## src/rtl/parallel_or_gather.sv

```systemverilog
// parallel_or_gather: packs WAY beats of WIRE bits into a frame laid out for per-wire OR reduction
module parallel_or_gather #(
  parameter  int WAY  = 2,
  parameter  int WIRE = 2,
  localparam int SIZE = WAY * WIRE,
  localparam int CW   = $clog2(WAY + 1)
) (
  input  logic            clk,
  input  logic            reset,
  input  logic [WIRE-1:0] in_data,
  input  logic            in_valid,
  output logic            in_ready,
  input  logic            flush,
  output logic [SIZE-1:0] out_data,
  output logic            out_valid,
  input  logic            out_ready,
  output logic [CW-1:0]   out_count
);
  typedef enum logic [1:0] {EMPTY, FILL, FULL} state_t;
  state_t          state_q, state_d;
  logic [SIZE-1:0] data_q, data_d;
  logic [CW-1:0]   count_q, count_d;
  logic            acc;
  assign in_ready  = state_q != FULL;
  assign out_valid = state_q == FULL;
  assign out_data  = data_q;
  assign out_count = count_q;
  assign acc       = in_valid && in_ready;
  // next state: scatter the beat into column count_q, close on last beat or flush, clear on transfer
  always_comb begin
    state_d = state_q;
    data_d  = data_q;
    count_d = count_q;
    if (acc) begin
      for (int i = 0; i < WIRE; i++)
        for (int k = 0; k < WAY; k++)
          if (count_q == CW'(k)) data_d[i*WAY+k] = in_data[i];
      count_d = count_q + CW'(1);
      state_d = (count_q == CW'(WAY - 1) || (flush && state_q == FILL)) ? FULL : FILL;
    end else if (flush && state_q == FILL) begin
      state_d = FULL;
    end else if (state_q == FULL && out_ready) begin
      state_d = EMPTY;
      data_d  = '0;
      count_d = '0;
    end
  end
  // state register; reset discards any partial or held frame
  always_ff @(posedge clk or posedge reset) begin
    if (reset) begin
      state_q <= EMPTY;
      data_q  <= '0;
      count_q <= '0;
    end else begin
      state_q <= state_d;
      data_q  <= data_d;
      count_q <= count_d;
    end
  end
endmodule

```

## config.mk

```make
export PLATFORM = asap7
export DESIGN_NAME = parallel_or_gather
export DESIGN_NICKNAME = d
export VERILOG_FILES = /design/src/rtl/parallel_or_gather.sv
export SDC_FILE = /design/constraint.sdc
export NUM_CORES = 1
export LEC_CHECK = 0
export BUFFER_PORTS_ARGS = -buffer_cell BUFx2_ASAP7_75t_R
export CAP_MARGIN = 20
export CORE_AREA = 1 1 5.1 5.3
export CORNER = TC
export DETAILED_ROUTE_END_ITERATION = 10
export DIE_AREA = 0 0 6.1 6.3
export PLACE_DENSITY = 0.7
export SYNTH_ARGS = -nofsm -noshare
export SYNTH_HDL_FRONTEND = slang
export SYNTH_SLANG_ARGS = --single-unit
```

## constraint.sdc

```tcl
# times in ps, capacitances in fF
create_clock -name clk -period 180 [get_ports clk]
set_input_delay 18 -clock clk [delete_from_list [all_inputs] [get_ports clk]]
set_output_delay 18 -clock clk [all_outputs]
set_load 2 [all_outputs]
```

==> run_results.csv <==
group,metric,value,unit
outcome,status,"finished with violations",
outcome,violations,"negative setup slack",
yosys,ys_top_cells_by_area,"DFFASRHQNx1, NOR3x1, INVx1, OA21x2, AND2x2",
timing,fin_skew,2.44,ps
drt,drcViolationCount,0,
grt,overflow,0,
clock_network,tritoncts,"built",
cells_and_area,mostFrequentLayoutCells,"BUFx2, BUFx3, DFFASRHQNx1, TIEHIx1",
timing,period_share,1.10,
drt,wl_m3,60,um
grt,grt_max_degree,9,
setup_path,rr_worst_depth,5,
timing,setup_slack,-17.1,ps
place,dp_hpwl,96.5,um
clock_network,h-tree-depth,1,
yosys,ys_warn_count,1,
timing,rsz0062_at_grt,"yes",
clock_network,clk_pin_slew,16,ps
drt,wl_m2,44,um
clock_network,cts_sinks,8,
drt,drtAntennaViolNets,0,
power,p_leak,0.00727,uW
drt,via_per_inst,4.59,
cells_and_area,drive_gt1_frac,0.568,
yosys,synth_seq_area_share,0.477,
place,gp_congestion,0.484,
clock_network,clkLatencyLatePin,37,ps
setup_path,cp-start-kind,"flop",
drt,totalWireLength,120,um
yosys,synthCells,44,
setup_path,crit_type,"flop to flop",
setup_path,cp.required,199,ps
grt,grt_pass1_wl,193,um
power,ir_worst_vdd,8.50,mV
die,pin_count,15,
job,drv_cap,0,
die,num_rows,15,
drt,routed.top_layer,"M5",
timing,fmax,5070,MHz
cells_and_area,finish.net_count,90,
yosys,synth_top_area_frac,0.477,
clock_network,root_buffer,"BUFx2",
setup_path,crit_fanout,4,
die,die_h,6.30,um
drt,wl_m4,10,um
cells_and_area,multi_input_area,2.84,um2
timing,worst_pin_slew,69.0,ps
yosys,syn_avg_cell_area,0.144,um2
drt,drt_iter0_drc,8,
setup_path,crit_path_end_kind,"flop",
worst_hold_path,hp-class,"input pin to flop",
clock_network,clockBufferDepth,2,
timing,setup_violations,10,
yosys,synth_cell_types,18,
grt,globalRouteTotalUtil,0.0399,
cells_and_area,area_delta_synth_final,61.9,%
power,p_per_area,38100,nW/um2
clock_network,cts_buffers,3,
die,initial_core_util,0.388,
timing,relSlewSlack,0.784,
place,portBuffers,14,
cells_and_area,seqCellArea,3.03,um2
cells_and_area,final_cells,111,
yosys,synth_area,6.36,um2
yosys,synth_seq_cells,8,
setup_path,arrival,217,ps
drt,wl_per_cell,1.08,um
cells_and_area,insertedDiodeCount,0,
die,dieWidth,6.10,um
timing,fin_hold_ws,2.58,ps
die,die_area,38.4,um2
timing,hold_viol_final,0,
drt,firstDrtPassIters,3,
cells_and_area,fill_cells,107,
timing,period_needed,197,ps
place,place_inst,105,
yosys,yosysTopAreaCell,"DFFASRHQNx1",
worst_hold_path,holdPathStages,2,
grt,grt_pass1_vias,541,
timing,slew_violations,0,
die,core_region_area,16.4,um2
drt,via_count,510,
stage by stage:
stage	util	power (uW)	setup WS (ps)	cell area, um2	setup TNS [ps]
final	0.628	392	-17.1	10.3	-113
after floorplan	-	239	-14.0	6.66	-32.8
after CTS	0.612	378	-17.2	10.0	-115
after global routing	0.628	406	-23.4	10.3	-165
after detailed placement	0.575	323	-12.3	9.43	-73.0
after global placement	0.575	321	-10.8	9.43	-64.3
report_power, final:
group          leakage, uW  internal, uW  switching [uW]
Combinational      0.00568           143             104
Sequential         0.00138          90.2            20.8
Clock             0.000205          17.1            17.3
Total              0.00727           250             142
what timing repair did:
item                       CTS  global route
gates resized for setup      6             6
pin swaps                    3             0
setup endpoints to repair   12            11
cloned                       0             0
hold buffers                 1             0
setup buffers                2             0
hold endpoints to repair     8             0
per-layer routing:
| metal | global-route usage | vias to the layer above |
|---|---|---|
| M7 | 0 | - |
| M6 | 0 | 0 |
| M5 | 0.0196 | 0 |
| M4 | 0.0275 | 7 |
| M3 | 0.0789 | 19 |
| M2 | 0.0705 | 274 |
| M1 | - | 210 |
layout make-up:
type	instances	area share
Sequential cell	8	0.295
Tap cell	30	0.0850
Multi-Input combinational cell	24	0.276
Timing Repair Buffer	28	0.239
Clock buffer	3	0.0212
Tie cell	8	0.0340
Inverter	10	0.0496
sequential cells by signal (all words and copies together) (netlist names):
| name | count |
|---|---|
| state_q | 2 |
| out_count | 2 |
| out_data | 4 |
cells by family after synthesis:
group / synth area share
compound gates: 0.252
buf+inv: 0.0894
flops: 0.477
other cells: 0.00688
simple gates: 0.174
worst max-delay path, cell delays in order, from the launching register on:
cell and delay (ps):
DFFASRHQNx1 69, BUFx3 29, BUFx3 18, AO211x2 30, OAI21x1 10, OA21x2 23
cell usage after synthesis:
| cell | n |
|---|---|
| AO221x1 | 1 |
| AND3x1 | 2 |
| AND2x2 | 3 |
| NOR2x1 | 3 |
| BUFx3 | 1 |
| AOI211x1 | 1 |
| OAI21x1 | 2 |
| INVx1 | 7 |
| AO21x2 | 1 |
| TIEHIx1 | 1 |
| AO33x2 | 1 |
| AO21x1 | 3 |
| AO211x2 | 1 |
| INVx2 | 3 |
| OA21x2 | 3 |
| DFFASRHQNx1 | 8 |
| NOR3x1 | 2 |
| NAND2x1 | 1 |
final timing paths:
check	slack, ps	from	endpoint
worst min register to register	71	out_data[1]$_DFFE_PP0P_	out_data[1]$_DFFE_PP0P_
worst min-delay path	3	in_data[0]	out_data[0]$_DFFE_PP0P_
worst max register to register	-17	state_q[0]$_DFFE_PP0P_	out_data[1]$_DFFE_PP0P_
max in group asynchronous	152	reset	out_data[3]$_DFFE_PP0P_
min in group asynchronous	9	reset	state_q[1]$_DFFE_PP0P_
worst max-delay path	-17	state_q[0]$_DFFE_PP0P_	out_data[1]$_DFFE_PP0P_
(Power assumes the default switching activity.)
